This run uses the IHP SG13G2 PDK with a modified .lib file. The gates' delay, capacitance and power values were changed, so the results differ from those of the original IHP SG13G2. The other PDK files (.lef, .gds, wire RC) are unchanged.

==> src/rtl/ser2par.sv <==
// Serial-to-parallel deserializer with a registered valid/ready output and sticky overflow.
// Optional even-parity check bit per word is enabled by defining SER2PAR_PARITY_EN.
module ser2par #(
    parameter int unsigned DATA_WIDTH = 4,
    parameter bit          MSB_FIRST  = 1'b1
) (
    input  logic                  clk_i,
    input  logic                  reset_i,
    input  logic                  data_serial_i,
    input  logic                  data_valid_i,
    input  logic                  par_ready_i,
    output logic [DATA_WIDTH-1:0] data_parallel_o,
    output logic                  par_valid_o,
    output logic                  overflow_o,
    output logic                  parity_err_o
);

    localparam int unsigned     CntW    = (DATA_WIDTH > 1) ? $clog2(DATA_WIDTH) : 1;
    localparam logic [CntW-1:0] CntLast = CntW'(DATA_WIDTH - 1);

    logic [CntW-1:0]       cnt_q, cnt_d;
    logic [DATA_WIDTH-1:0] shift_q, shift_d, shifted;
    logic [DATA_WIDTH-1:0] data_q, data_d;
    logic                  valid_q, valid_d;
    logic                  ovf_q, ovf_d;
    logic                  perr_q, perr_d;

    logic                  word_done;
    logic [DATA_WIDTH-1:0] word;
    logic                  word_perr;

    always_comb begin
        if (MSB_FIRST) begin
            shifted = {shift_q[DATA_WIDTH-2:0], data_serial_i};
        end else begin
            shifted = {data_serial_i, shift_q[DATA_WIDTH-1:1]};
        end
    end

`ifdef SER2PAR_PARITY_EN
    typedef enum logic {StCollect, StParity} state_e;
    state_e state_q, state_d;

    always_comb begin
        state_d   = state_q;
        cnt_d     = cnt_q;
        shift_d   = shift_q;
        word_done = 1'b0;
        word      = shift_q;
        word_perr = 1'b0;
        if (data_valid_i) begin
            unique case (state_q)
                StCollect: begin
                    shift_d = shifted;
                    if (cnt_q == CntLast) begin
                        cnt_d   = '0;
                        state_d = StParity;
                    end else begin
                        cnt_d = cnt_q + CntW'(1);
                    end
                end
                StParity: begin
                    // Data bits are already in shift_q; this bit is only the check bit.
                    word_done = 1'b1;
                    word_perr = ^{shift_q, data_serial_i};
                    state_d   = StCollect;
                end
                default: state_d = StCollect;
            endcase
        end
    end

    always_ff @(posedge clk_i or posedge reset_i) begin
        if (reset_i) begin
            state_q <= StCollect;
        end else begin
            state_q <= state_d;
        end
    end
`else
    always_comb begin
        cnt_d     = cnt_q;
        shift_d   = shift_q;
        word_done = 1'b0;
        word      = shifted;
        word_perr = 1'b0;
        if (data_valid_i) begin
            shift_d = shifted;
            if (cnt_q == CntLast) begin
                cnt_d     = '0;
                word_done = 1'b1;
            end else begin
                cnt_d = cnt_q + CntW'(1);
            end
        end
    end
`endif

    // A handshake frees the output register on the same edge a new word may load.
    always_comb begin
        valid_d = valid_q & ~par_ready_i;
        data_d  = data_q;
        perr_d  = perr_q;
        ovf_d   = ovf_q;
        if (word_done) begin
            if (!valid_q || par_ready_i) begin
                data_d  = word;
                perr_d  = word_perr;
                valid_d = 1'b1;
            end else begin
                ovf_d = 1'b1;
            end
        end
    end

    always_ff @(posedge clk_i or posedge reset_i) begin
        if (reset_i) begin
            cnt_q   <= '0;
            shift_q <= '0;
            data_q  <= '0;
            valid_q <= 1'b0;
            ovf_q   <= 1'b0;
            perr_q  <= 1'b0;
        end else begin
            cnt_q   <= cnt_d;
            shift_q <= shift_d;
            data_q  <= data_d;
            valid_q <= valid_d;
            ovf_q   <= ovf_d;
            perr_q  <= perr_d;
        end
    end

    assign data_parallel_o = data_q;
    assign par_valid_o     = valid_q;
    assign overflow_o      = ovf_q;
    assign parity_err_o    = perr_q;

endmodule
==> config.mk <==
export PLATFORM = ihp-sg13g2
export DESIGN_NAME = ser2par
export DESIGN_NICKNAME = d
export VERILOG_FILES = /design/src/rtl/ser2par.sv
export SDC_FILE = /design/constraint.sdc
export NUM_CORES = 1
export LEC_CHECK = 0
export BUFFER_PORTS_ARGS = -buffer_cell sg13g2_buf_4
export CAP_MARGIN = 0
export CORE_AREA = 22 22 85 88
export CTS_BUF_LIST = sg13g2_buf_4
export CTS_CLUSTER_DIAMETER = 30
export CTS_CLUSTER_SIZE = 4
export DETAILED_ROUTE_END_ITERATION = 10
export DIE_AREA = 0 0 107 110
export GPL_TIMING_DRIVEN = 1
export HOLD_SLACK_MARGIN = 0.12
export LIB_FILES = /design/modified/sg13g2_stdcell_typ_1p20V_25C.lib
export PLACE_DENSITY = 0.44
export SKIP_CTS_REPAIR_TIMING = 1
export SKIP_LAST_GASP = 1
export SLEW_MARGIN = 20
export SYNTH_ARGS = -nofsm -noshare
export SYNTH_HDL_FRONTEND = slang
export SYNTH_SLANG_ARGS = --single-unit
export TNS_END_PERCENT = 30
==> constraint.sdc <==
create_clock -name clk_i -period 1.8 [get_ports clk_i]
set_input_delay 0 -clock clk_i [delete_from_list [all_inputs] [get_ports clk_i]]
set_output_delay 0 -clock clk_i [all_outputs]
set_load 0.01 [all_outputs]
==> ihp-sg13g2_excerpts/config.mk <==
# Excerpt of ihp-sg13g2/config.mk
# A value set with ?= is a default, which the design's own settings replace.
export DONT_USE_CELLS += \
sg13g2_lgcp_1 \
sg13g2_sighold \
sg13g2_slgcp_1 \
sg13g2_dfrbp_2
export MIN_ROUTING_LAYER    ?= Metal2
export MAX_ROUTING_LAYER    ?= Metal5
==> ihp-sg13g2_excerpts/tech.lef <==
# Excerpt of ihp-sg13g2/lef/sg13g2_tech.lef
LAYER Metal1
  TYPE ROUTING ;
  DIRECTION HORIZONTAL ;
  PITCH 0.42 ;
  WIDTH 0.16 ;
END Metal1
LAYER Metal2
  TYPE ROUTING ;
  DIRECTION VERTICAL ;
  PITCH 0.48 ;
  WIDTH 0.20 ;
END Metal2
LAYER Metal3
  TYPE ROUTING ;
  DIRECTION HORIZONTAL ;
  PITCH 0.42 ;
  WIDTH 0.20 ;
END Metal3
LAYER Metal4
  TYPE ROUTING ;
  DIRECTION VERTICAL ;
  PITCH 0.48 ;
  WIDTH 0.20 ;
END Metal4
LAYER Metal5
  TYPE ROUTING ;
  DIRECTION HORIZONTAL ;
  PITCH 0.42 ;
  WIDTH 0.20 ;
END Metal5
# Excerpt of ihp-sg13g2/lef/sg13g2_stdcell.lef
SITE CoreSite
  CLASS CORE ;
  SIZE 0.48 BY 3.78 ;
END CoreSite
==> ihp-sg13g2_excerpts/setRC.tcl <==
# Excerpt of ihp-sg13g2/setRC.tcl
# kohm/um and pF/um, for estimates until the routed wires are extracted.
set_layer_rc -layer Metal2 -resistance 2.53519E-03 -capacitance 1.69121E-04
set_layer_rc -layer Metal3 -resistance 1.54329E-03 -capacitance 1.82832E-04
set_layer_rc -layer Metal4 -resistance 6.31424E-04 -capacitance 1.66454E-04
set_layer_rc -layer Metal5 -resistance 6.84051E-04 -capacitance 8.57431E-05
set_wire_rc -signal -resistance 2.07259E-03 -capacitance 1.73072E-04
set_wire_rc -clock -resistance 2.48603E-03 -capacitance 1.44812E-04
==> ihp-sg13g2_excerpts/modified/cells.lib <==
/* modified .lib (not the original values) */
/* Excerpt of the modified library that the flow read. It holds, for a selection of cell families,
   the type with the most total area after synthesis (run 1). Some cells of the worst setup path
   after synthesis (run 1) are included. Delay tables are given for some arcs of that path, cut to
   the rows and columns near its slews and loads. Of an arc's conditions, only those that set its
   delay on the path are kept. Further tables are examples, with their first few index points only.
   Everything else is left out. */
/* /design/modified/sg13g2_stdcell_typ_1p20V_25C.lib (modified) */
library (sg13g2_stdcell_typ_1p20V_25C) {
  delay_model : table_lookup;
  capacitive_load_unit (1,pf);
  leakage_power_unit : "1pW";
  time_unit : "1ns";
  voltage_unit : "1V";
  nom_voltage : 1.2;
  power_lut_template (POWER_7x7ds1) {
    variable_1 : input_transition_time;
    variable_2 : total_output_net_capacitance;
  }
  lu_table_template (TIMING_DELAY_7x7ds1) {
    variable_1 : input_net_transition;
    variable_2 : total_output_net_capacitance;
  }
  power_lut_template (passive_POWER_7x1ds1) {
    variable_1 : input_transition_time;
  }
  cell (sg13g2_buf_1) {
    area : 7.2576;
    cell_leakage_power : 129.071;
    pin (X) {
      direction : "output";
      function : "A";
      timing () {
        related_pin : "A";
        timing_sense : positive_unate;
        timing_type : combinational;
        cell_rise (TIMING_DELAY_7x7ds1) {
          index_1 ("0.0186, 0.0966");
          index_2 ("0.001, 0.0234, 0.039");
          values ( \
            "0.0337966, 0.0784142, 0.108046", \
            "0.0564225, 0.101475, 0.131155" \
          );
        }
      }
    }
    pin (A) {
      direction : "input";
      capacitance : 0.00319138;
    }
  }
  cell (sg13g2_dfrbpq_1) {
    area : 48.9888;
    cell_leakage_power : 1015.93;
    pin (Q) {
      direction : "output";
      function : "IQ";
      timing () {
        related_pin : "CLK";
        timing_sense : non_unate;
        timing_type : rising_edge;
        cell_rise (TIMING_DELAY_7x7ds1) {
          index_1 ("0.0186, 0.0966");
          index_2 ("0.001, 0.0234, 0.039");
          values ( \
            "0.0875347, 0.124071, 0.148328", \
            "0.108574, 0.145433, 0.169755" \
          );
        }
      }
    }
    pin (CLK) {
      direction : "input";
      capacitance : 0.00310204;
      internal_power () {
        rise_power (passive_POWER_7x1ds1) {
          index_1 ("0.0186, 0.0966, 0.174");
          values ( \
            "0.00740136, 0.00714254, 0.00716022" \
          );
        }
      }
    }
    pin (D) {
      direction : "input";
      capacitance : 0.00158997;
    }
    pin (RESET_B) {
      direction : "input";
      capacitance : 0.00569706;
    }
    ff (IQ,IQN) {
      clear : "RESET_B'";
      clocked_on : "CLK";
      next_state : "D";
    }
  }
  cell (sg13g2_inv_1) {
    area : 5.4432;
    cell_leakage_power : 95.7649;
    pin (Y) {
      direction : "output";
      function : "!(A)";
      timing () {
        related_pin : "A";
        timing_sense : negative_unate;
        timing_type : combinational;
        cell_rise (TIMING_DELAY_7x7ds1) {
          index_1 ("0.0186, 0.0966");
          index_2 ("0.001, 0.0234, 0.039");
          values ( \
            "0.0189195, 0.0781051, 0.117886", \
            "0.0366467, 0.117189, 0.158555" \
          );
        }
      }
    }
    pin (A) {
      direction : "input";
      capacitance : 0.00381371;
    }
  }
  cell (sg13g2_mux2_1) {
    area : 18.144;
    cell_leakage_power : 295.607;
    pin (X) {
      direction : "output";
      function : "(!S*A0)+(S*A1)";
      timing () {
        related_pin : "S";
        timing_sense : negative_unate;
        timing_type : combinational;
        when : "(A0 * !A1)";
        cell_fall (TIMING_DELAY_7x7ds1) {
          index_1 ("0.0966, 0.174");
          index_2 ("0.001, 0.0234");
          values ( \
            "0.166832, 0.230857", \
            "0.187468, 0.251378" \
          );
        }
      }
      internal_power () {
        related_pin : "S";
        rise_power (POWER_7x7ds1) {
          index_1 ("0.0186, 0.0966");
          index_2 ("0.001, 0.0234, 0.039");
          values ( \
            "0.00880447, 0.00917365, 0.00920032", \
            "0.00871587, 0.00906633, 0.00912298" \
          );
        }
      }
    }
    pin (A0) {
      direction : "input";
      capacitance : 0.00280836;
    }
    pin (A1) {
      direction : "input";
      capacitance : 0.00291346;
    }
    pin (S) {
      direction : "input";
      capacitance : 0.00510081;
    }
  }
  cell (sg13g2_nand2_1) {
    area : 7.2576;
    cell_leakage_power : 116.181;
    pin (Y) {
      direction : "output";
      function : "!(A*B)";
      internal_power () {
        related_pin : "B";
        rise_power (POWER_7x7ds1) {
          index_1 ("0.0186, 0.0966, 0.174");
          index_2 ("0.001, 0.0234, 0.039");
          values ( \
            "0.00166879, 0.00179501, 0.0017739", \
            "0.00153828, 0.00167855, 0.001683", \
            "0.00163781, 0.0016258, 0.00165754" \
          );
        }
      }
    }
    pin (A) {
      direction : "input";
      capacitance : 0.00435775;
    }
    pin (B) {
      direction : "input";
      capacitance : 0.00449696;
    }
  }
  cell (sg13g2_nand3_1) {
    area : 9.072;
    pin (Y) {
      direction : "output";
      function : "!(A*B*C)";
      timing () {
        related_pin : "B";
        timing_sense : negative_unate;
        timing_type : combinational;
        cell_fall (TIMING_DELAY_7x7ds1) {
          index_1 ("0.0186, 0.0966, 0.174");
          index_2 ("0.001, 0.0234");
          values ( \
            "0.0399861, 0.141482", \
            "0.0594757, 0.167299", \
            "0.0723277, 0.190958" \
          );
        }
      }
    }
    pin (A) {
      direction : "input";
      capacitance : 0.00434845;
    }
    pin (B) {
      direction : "input";
      capacitance : 0.00454433;
    }
    pin (C) {
      direction : "input";
      capacitance : 0.00449855;
    }
  }
  cell (sg13g2_nor2b_2) {
    area : 12.7008;
    cell_leakage_power : 260.647;
    pin (Y) {
      direction : "output";
      function : "!(A+!B_N)";
      timing () {
        related_pin : "A";
        timing_sense : negative_unate;
        timing_type : combinational;
        cell_rise (TIMING_DELAY_7x7ds1) {
          index_1 ("0.0966, 0.174, 0.3294");
          index_2 ("0.001, 0.0468, 0.078");
          values ( \
            "0.0477139, 0.188086, 0.272078", \
            "0.057384, 0.219314, 0.304504", \
            "0.0708208, 0.273108, 0.367195" \
          );
        }
      }
    }
    pin (A) {
      direction : "input";
      capacitance : 0.00657911;
    }
    pin (B_N) {
      direction : "input";
      capacitance : 0.00310935;
    }
  }
  cell (sg13g2_o21ai_1) {
    area : 9.072;
    cell_leakage_power : 212.755;
    pin (Y) {
      direction : "output";
      function : "!((A1+A2)*B1)";
      timing () {
        related_pin : "A1";
        timing_sense : negative_unate;
        timing_type : combinational;
        cell_rise (TIMING_DELAY_7x7ds1) {
          index_1 ("0.0186, 0.0966, 0.174");
          index_2 ("0.001, 0.0234");
          values ( \
            "0.0367628, 0.122995", \
            "0.0524416, 0.140818", \
            "0.0626362, 0.156071" \
          );
        }
      }
    }
    pin (A1) {
      direction : "input";
      capacitance : 0.00485503;
    }
    pin (A2) {
      direction : "input";
      capacitance : 0.00481046;
    }
    pin (B1) {
      direction : "input";
      capacitance : 0.00462187;
    }
  }
  cell (sg13g2_tielo) {
    area : 7.2576;
    cell_leakage_power : 64.2113;
    pin (L_LO) {
      direction : "output";
      function : "0";
    }
  }
  cell (sg13g2_xnor2_1) {
    area : 14.5152;
    cell_leakage_power : 338.895;
    pin (Y) {
      direction : "output";
      function : "!(A^B)";
      timing () {
        related_pin : "A";
        timing_sense : non_unate;
        timing_type : combinational;
        cell_rise (TIMING_DELAY_7x7ds1) {
          index_1 ("0.0186, 0.0966, 0.174");
          index_2 ("0.001, 0.0234");
          values ( \
            "0.0462367, 0.158453", \
            "0.0696471, 0.185796", \
            "0.0841901, 0.209412" \
          );
        }
      }
    }
    pin (A) {
      direction : "input";
      capacitance : 0.00697102;
    }
    pin (B) {
      direction : "input";
      capacitance : 0.0063095;
    }
  }
}
Results with the modified .lib:
---- The excerpt's cells in the synthesized netlist (run 1) ----
cells by type
  library cell     number  total area (um2)
  dfrbpq_1         11      538.9
  mux2_1           4       72.6
  nand2_1          2       14.5
  xnor2_1          1       14.5
  nor2b_2          1       12.7
  inv_1            2       10.9
  nand3_1          1       9.1
  o21ai_1          1       9.1
  buf_1            1       7.3
  tielo            1       7.3
  other types (3)  5       83.5
  total            30      780.2

---- Slew, load and delay along the worst setup path after synthesis (run 1) ----
No wires, ideal clock.
launch
  kind .................................... register -> register
  launch clock arrival .................... 0.0000 ns
arcs
  library cell  timing arc  edges         input transition (ns)  load (pF)  arc delay (ns)
  dfrbpq_1      CLK to Q    rise to rise  0.0000                 0.0158     0.1067
  nand3_1       B to Y      rise to fall  0.0415                 0.0153     0.1115
  nor2b_2       A to Y      fall to rise  0.1109                 0.0206     0.1112
  mux2_1        S to X      rise to fall  0.1055                 0.0016     0.1709
at the end point
  arrival ................................. 0.5004 ns
  data required time ...................... 1.7320 ns
  slack ................................... 1.2316 ns

Results with the modified .lib:
==> flow_metrics.tcl, run 1 <==
set metrics [dict create \
    skew_ns 0.00166 \
    route.metal4.wl_microns 10 \
    slew_viol_final 0 \
    drt_iter0_markers 8 \
    crit_path_end_kind "flip-flop" \
    status "finished clean" \
    clockBufferDepth 2 \
    grt_max_degree 8 \
    hold_ws_ns 0.173 \
    die_x_microns 107 \
    instances_no_fill 48 \
    drive_gt1_frac 0.354 \
    cts_root_buf "buf_4" \
    ir_drop_uv 2040 \
    dieArea_sq_um 11800 \
    routedWlPerCell_microns 25.6 \
    placed_area_sq_um 925 \
    clkTransAtPathRegs_ns 0.03 \
    slew_headroom 0.941 \
    start_kind "input pin" \
    hold_violations 0 \
    nFillCells 284 \
    layout_min_cycle_time_ns 0.692 \
    antenna_found_initial 0 \
    setup_viol 0 \
    seq_area_frac_synth 0.691 \
    firstDrtPassIters 3 \
    grt_overflow 0 \
    rsz0062_at_grt "false" \
    place_congestion 0.473 \
    worstPathMaxFanout 6 \
    vias 260 \
    nets 54 \
    power_leakage_nw 220 \
    fin_util 0.257 \
    clkLatencyLatePin_ns 0.11 \
    maxCapViolations 0 \
    multi_input_area_sq_um 216 \
    max_freq_mhz 1440 \
    hpwl_microns 974 \
    wl_metal2_microns 442 \
    core-area_sq_um 4040 \
    post-route-period-util 0.384 \
    start_util 0.193 \
    tap_cells 0 \
    seq_area_sq_um 539 \
    yosys_warnings 1 \
    syn-instance-count 30 \
    n_antenna_cell 0 \
    netlist_area_sq_um 780 \
    wirelength_mm 1.23 \
    die_h_microns 110 \
    htree_levels 1 \
    cts_made_buffers 3 \
    num_rows 17 \
    grt_pass1_vias 293 \
    arrival_ns 0.74 \
    crit_required_ns 1.85 \
    crit_type "input pin to flip-flop" \
    fin_tns_setup_ns 0 \
    grt_pass1_wl_mm 1.87 \
    final_cell_area_sq_um 1040 \
    syn-num-nets 35 \
    via_per_inst 5.42 \
    avgSynthCellArea_sq_um 26.0 \
    io_buffers 10 \
    track_usage 0.0167 \
    cts_tree "done" \
    drc_errors 0 \
    cts_sinks 11 \
    ant_nets 0 \
    dp.cells 40 \
    tightest_slew_ns 0.147 \
    ios 12 \
    min_path_type "flip-flop to flip-flop" \
    p_per_area_nw_per_um2 579 \
    syn2layout_area_growth_pct 33.3 \
    synth_cell_type_count 13 \
    metal3_length_microns 775 \
    ys_seq_elements 11 \
    drv_fanout 0 \
]
## synthesized netlist by cell type (all sizes together)
library cell	n	area, sq um
xor2	1	14.5
o21ai	1	9.07
nand2	2	14.5
mux2	7	132
tielo	1	7.26
nand3	1	9.07
xnor2	1	14.5
inv	2	10.9
nor2b	1	12.7
dfrbpq	11	539
buf	1	7.26
nand2b	1	9.07
## per-stage QoR
step	power, mW	setup slack [ns]
2_1_floorplan	0.414	1.23
3_3_place_gp	0.499	1.19
3_5_place_dp	0.498	1.19
4_1_cts	0.611	1.17
5_1_grt	0.642	1.08
6_report	0.601	1.11
## placed cells by master, fill, tap and decap left out, drive strengths merged
cell type	count
buf	14
dfrbpq	11
dlygate4sd3	4
inv	3
mux2	7
nand2	2
nand2b	1
nand3	1
nor2b	1
o21ai	1
tielo	1
xnor2	1
xor2	1
## worst paths after layout
check                             start                  to  slack (ns)  cells after the start
max                        data_valid_i  data_parallel_o[1]        1.11                      5
min                            cnt_q[0]            cnt_q[0]        0.17                      1
max reg2reg                    cnt_q[0]  data_parallel_o[1]        1.18                      3
min reg2reg                    cnt_q[0]            cnt_q[0]        0.17                      1
max in group asynchronous       reset_i  data_parallel_o[3]        1.27                      4
min in group asynchronous       reset_i            cnt_q[1]        0.35                      3
## critical path: stages
cell and delay [ns]:
dlygate4sd3_1 0.24, buf_4 0.07, nand3_1 0.11, nor2b_2 0.13
mux2_1 0.18
## where the power goes
part,internal (mW),switching (mW)
Combinational,0.101,0.0554
Clock,0.0511,0.0562
Sequential,0.298,0.0395
## cell families after synthesis
logic type                Yosys count  synth area share
AOI/OAI and AO/OA                   1            0.0116
xor gates and xnor gates            2            0.0372
buffers and inverters               3            0.0233
DFF                                11             0.691
muxes                               7             0.170
other                               1           0.00930
and+or+nand+nor                     5            0.0581
## metal layers
metal	track usage	part of all wire	up-vias
Metal5	0	0	-
Metal4	0	0.0081	0
Metal3	0.0392	0.63	2
Metal2	0.0257	0.36	117
Metal1	-	-	141
## sequential cells by signal (all words and copies together) (netlist names)
name / cells
data_parallel_o: 4
shift_q: 3
cnt_q: 2
overflow_o: 1
par_valid_o: 1
## layout make-up
type,count,share of cell area
inverter,2,0.0105
tie,1,0.00698
multi-input combinational,15,0.208
timing repair buffer,15,0.209
sequential,11,0.518
clock buffer,3,0.0419
clock inverter,1,0.00524
No activity file was read; power rests on OpenSTA's default activity.
==> run 2: changes to the inputs <==
==> constraint.sdc (replaced) <==
create_clock -name clk_i -period 0.8 [get_ports clk_i]
set_input_delay 0 -clock clk_i [delete_from_list [all_inputs] [get_ports clk_i]]
set_output_delay 0 -clock clk_i [all_outputs]
set_load 0.01 [all_outputs]
Results with the modified .lib:
==> run 2 against run 1 <==
Net effect:
- clock skew up 0.0010 ns
- first-iteration DRC count fell by 75%
- via count is 6.2% lower
- utilization shrank 0.40 points
==> flow_metrics.tcl, run 2 (synthesized netlist as in run 1, its figures left out) <==
set metrics [dict create \
    wirelength_mm 1.19 \
    multi_input_area_sq_um 216 \
    slew_headroom 0.915 \
    cts_sinks 11 \
    tap_cells 0 \
    clkLatencyLatePin_ns 0.12 \
    drive_gt1_frac 0.362 \
    grt_max_degree 9 \
    max_stage_delay_ns 0.24 \
    path_cells "dlygate4sd3_1, buf_4, nand3_1, nor2b_2, mux2_1" \
    status "finished clean" \
    hold_violations 0 \
    io_buffers 10 \
    start_kind "input pin" \
    crit_path_end_kind "flip-flop" \
    final_cell_mix "buf_4, dfrbpq_1, mux2_1" \
    drv_fanout 0 \
    p_per_area_nw_per_um2 1320 \
    via_per_inst 5.19 \
    maxCapViolations 0 \
    clkTransAtPathRegs_ns 0.03 \
    antenna_found_initial 0 \
    die_x_microns 107 \
    cp_slowest_cell "dlygate4sd3_1" \
    wl_metal2_microns 423 \
    grt_pass1_wl_mm 1.72 \
    n_antenna_cell 0 \
    power_leakage_nw 222 \
    crit_required_ns 0.85 \
    ant_nets 0 \
    die_h_microns 110 \
    core-area_sq_um 4040 \
    final_common_cell "buf_4" \
    ios 12 \
    finalWorstSetupSlack_ns 0.109 \
    instances_no_fill 47 \
    skew_ns 0.00267 \
    dp_worst_setup_slack_ns 0.181 \
    drt_iter0_markers 2 \
    htree_levels 1 \
    largest_register_ffs 4 \
    syn2layout_area_growth_pct 31.2 \
    tightest_slew_ns 0.214 \
    metal3_length_microns 763 \
    rr_worst_depth 3 \
    routedWlPerCell_microns 25.3 \
    num_rows 17 \
    hpwl_microns 951 \
    max_freq_mhz 1450 \
    nets 53 \
    rsz0062_at_grt "false" \
    ir_drop_uv 3050 \
    crit_type "input pin to flip-flop" \
    grt_pass1_vias 269 \
    drc_errors 0 \
    start_util 0.193 \
    dieArea_sq_um 11800 \
    setup_viol 0 \
    route.metal4.wl_microns 0 \
    firstDrtPassIters 2 \
    layout_min_cycle_time_ns 0.691 \
    arrival_ns 0.74 \
    slew_viol_final 0 \
    cts_made_buffers 3 \
    cts_root_buf "buf_4" \
    nFillCells 276 \
    fin_tns_setup_ns 0 \
    post-route-period-util 0.864 \
    seq_area_sq_um 539 \
    cts_tree "done" \
    clockBufferDepth 2 \
    min_path_type "input pin to asynchronous set/reset pin" \
    place_congestion 0.473 \
    track_usage 0.0155 \
    grt_overflow 0 \
    dp.cells 40 \
    worstPathMaxFanout 6 \
    vias 244 \
]
## run 2: cell types whose count changed in the layout (fill, tap and decap cells not counted), sizes merged
cell,before,now
dlygate4sd3,4,3
## run 2: cell type report
cell class	count	area share
clock inverters	1	0.00532
tie cells	1	0.00709
multi-input cells	15	0.211
repair buffers	14	0.197
clock buffers	3	0.0426
inverters	2	0.0106
flip-flops and latches	11	0.527
## run 2: per-stage QoR
step / instance area (sq um) / util / hold WS [ns] / total power, mW
after floorplan: 780 / - / 0.0554 / 0.931
after global placement: 925 / 0.229 / 0.132 / 1.12
after detailed placement: 925 / 0.229 / 0.122 / 1.12
after CTS: 974 / 0.241 / -0.000259 / 1.37
after global routing: 1020 / 0.253 / 0.184 / 1.43
final: 1020 / 0.253 / 0.170 / 1.35
## run 2: where the power goes
group	switching, mW	internal (mW)
Sequential	0.0905	0.671
Clock	0.127	0.115
Combinational	0.119	0.225
Total	0.337	1.01
## run 2: path summary, 6_finish.rpt
check                             startpoint                 end  slack, ns
min in group clk_i                  cnt_q[0]            cnt_q[0]       0.17
worst max-delay path            data_valid_i  data_parallel_o[1]       0.11
worst min register to register      cnt_q[0]            cnt_q[0]       0.17
worst min-delay path                 reset_i          shift_q[0]       0.17
max in group asynchronous            reset_i         par_valid_o       0.51
worst max register to register      cnt_q[0]  data_parallel_o[1]       0.18
## run 2: layer usage
metal	vias to the layer above	global-route usage	part of all wire
Metal1	138	-	-
Metal2	106	0.0229	0.36
Metal3	0	0.0373	0.64
Metal4	0	0	0
Metal5	-	0	0
## run 2: critical path: cells and delay by family
kind                   cells  cell delay [ns]
multiplexers               1             0.18
buffers and inverters      2             0.31
AND/OR/NAND/NOR            2             0.24
==> run 3: changes to the inputs <==
--- a/config.mk
+++ b/config.mk
@@ -5,7 +5,7 @@
 export SDC_FILE = /design/constraint.sdc
 export NUM_CORES = 1
 export LEC_CHECK = 0
-export BUFFER_PORTS_ARGS = -buffer_cell sg13g2_buf_4
+export BUFFER_PORTS_ARGS = -buffer_cell sg13g2_buf_2
 export CAP_MARGIN = 0
 export CORE_AREA = 22 22 85 88
 export CTS_BUF_LIST = sg13g2_buf_4
Results with the modified .lib:
==> run 3 against run 2 <==
Net effect:
- global-route usage unchanged
- design area decreased by 5.3%
- flip-flop and latch count unchanged
- via count increased by 2.9%
- utilization decreased by 1.3 points
- combinational power decreased by 13%
- first-iteration DRC count increased to 5.0 times the previous value
- non-clock buffer count unchanged
- routed wire length decreased by 1.6%
- sequential power decreased by 1%
==> flow_metrics.tcl, run 3 (synthesized netlist as in run 1, its figures left out) <==
set metrics [dict create \
    status "finished clean" \
    clkTransAtPathRegs_ns 0.03 \
    start_util 0.193 \
    worstPathMaxFanout 6 \
    arrival_ns 0.75 \
    ios 12 \
    drive_gt1_frac 0.362 \
    die_x_microns 107 \
    grt_overflow 0 \
    slew_viol_final 0 \
    rsz0062_at_grt "false" \
    post-route-period-util 0.873 \
    core-area_sq_um 4040 \
    drv_fanout 0 \
    grt_pass1_vias 294 \
    dieArea_sq_um 11800 \
    fin_tns_setup_ns 0 \
    power_leakage_nw 222 \
    hpwl_microns 944 \
    cts_sinks 11 \
    io_buffers 10 \
    finalWorstSetupSlack_ns 0.101 \
    tightest_slew_ns 0.208 \
    crit_required_ns 0.85 \
    max_freq_mhz 1430 \
    cts_root_buf "buf_4" \
    cp_slowest_cell "dlygate4sd3_1" \
    antenna_found_initial 0 \
    firstDrtPassIters 2 \
    path_cells "dlygate4sd3_1, buf_2, nand3_1, nor2b_2, mux2_1" \
    crit_type "input pin to flip-flop" \
    grt_pass1_wl_mm 1.76 \
    p_per_area_nw_per_um2 1340 \
    maxCapViolations 0 \
    setup_viol 0 \
    slew_headroom 0.917 \
    final_common_cell "dfrbpq_1" \
    hold_violations 0 \
    drt_iter0_markers 10 \
    start_kind "input pin" \
    num_rows 17 \
    n_antenna_cell 0 \
    largest_register_ffs 4 \
    tap_cells 0 \
    place_congestion 0.473 \
    grt_max_degree 9 \
    layout_min_cycle_time_ns 0.699 \
    ir_drop_uv 3100 \
    final_cell_mix "dfrbpq_1, buf_2, mux2_1" \
    clkLatencyLatePin_ns 0.11 \
    nets 53 \
    min_path_type "input pin to asynchronous set/reset pin" \
    clockBufferDepth 2 \
    routedWlPerCell_microns 24.9 \
    max_stage_delay_ns 0.24 \
    drc_errors 0 \
    crit_path_end_kind "flip-flop" \
    skew_ns 0.0000602 \
    die_h_microns 110 \
    syn2layout_area_growth_pct 24.2 \
    track_usage 0.0155 \
    fin_util 0.240 \
    ant_nets 0 \
    vias 251 \
    cts_made_buffers 3 \
    via_per_inst 5.34 \
    wirelength_mm 1.17 \
    dp_worst_setup_slack_ns 0.190 \
    cts_tree "done" \
    htree_levels 1 \
]
## run 3: worst max-delay path: cells and delay by family
kind | cells | cell delay (ns)
buffers and inverters | 2 | 0.32
and+or+nand+nor | 2 | 0.25
muxes | 1 | 0.18
## run 3: area by class of cell
| type | count | area, sq um |
|---|---|---|
| multi-input cells | 15 | 216 |
| inverters | 2 | 10.9 |
| flip-flops and latches | 11 | 539 |
| clock inverters | 1 | 5.44 |
| repair buffers | 14 | 147 |
| tie cells | 1 | 7.26 |
| clock buffers | 3 | 43.5 |
| fillers | 294 | 3070 |
## run 3: final timing paths
kind / end / startpoint / slack (ns) / depth (start not counted)
min: shift_q[0] / reset_i / 0.17 / 2
max: data_parallel_o[1] / data_valid_i / 0.10 / 5
max reg2reg: data_parallel_o[1] / cnt_q[0] / 0.19 / 3
max in group asynchronous: cnt_q[1] / reset_i / 0.51 / 3
min in group clk_i: cnt_q[0] / cnt_q[0] / 0.17 / 1
min reg2reg: cnt_q[0] / cnt_q[0] / 0.17 / 1
## run 3: through the flow
step | power [mW] | std cells | hold slack (ns) | cell area (sq um)
global placement | 1.07 | 40 | 0.146 | 871
CTS | 1.32 | 44 | 0.0256 | 920
floorplan | 0.931 | 30 | 0.0554 | 780
finish | 1.30 | 47 | 0.170 | 969
detailed placement | 1.06 | 40 | 0.148 | 871
global route | 1.37 | 47 | 0.183 | 969
## run 3: report_power, final
part	switching (mW)	total, mW	internal, mW
logic	0.120	0.300	0.181
clock network	0.128	0.243	0.115
registers	0.0823	0.753	0.671
## run 3: metal layers
layer	up-vias	routed length, microns	global-route usage
Metal1	139	-	-
Metal5	-	0	0
Metal3	2	756	0.0341
Metal4	0	3	0
Metal2	110	408	0.0270
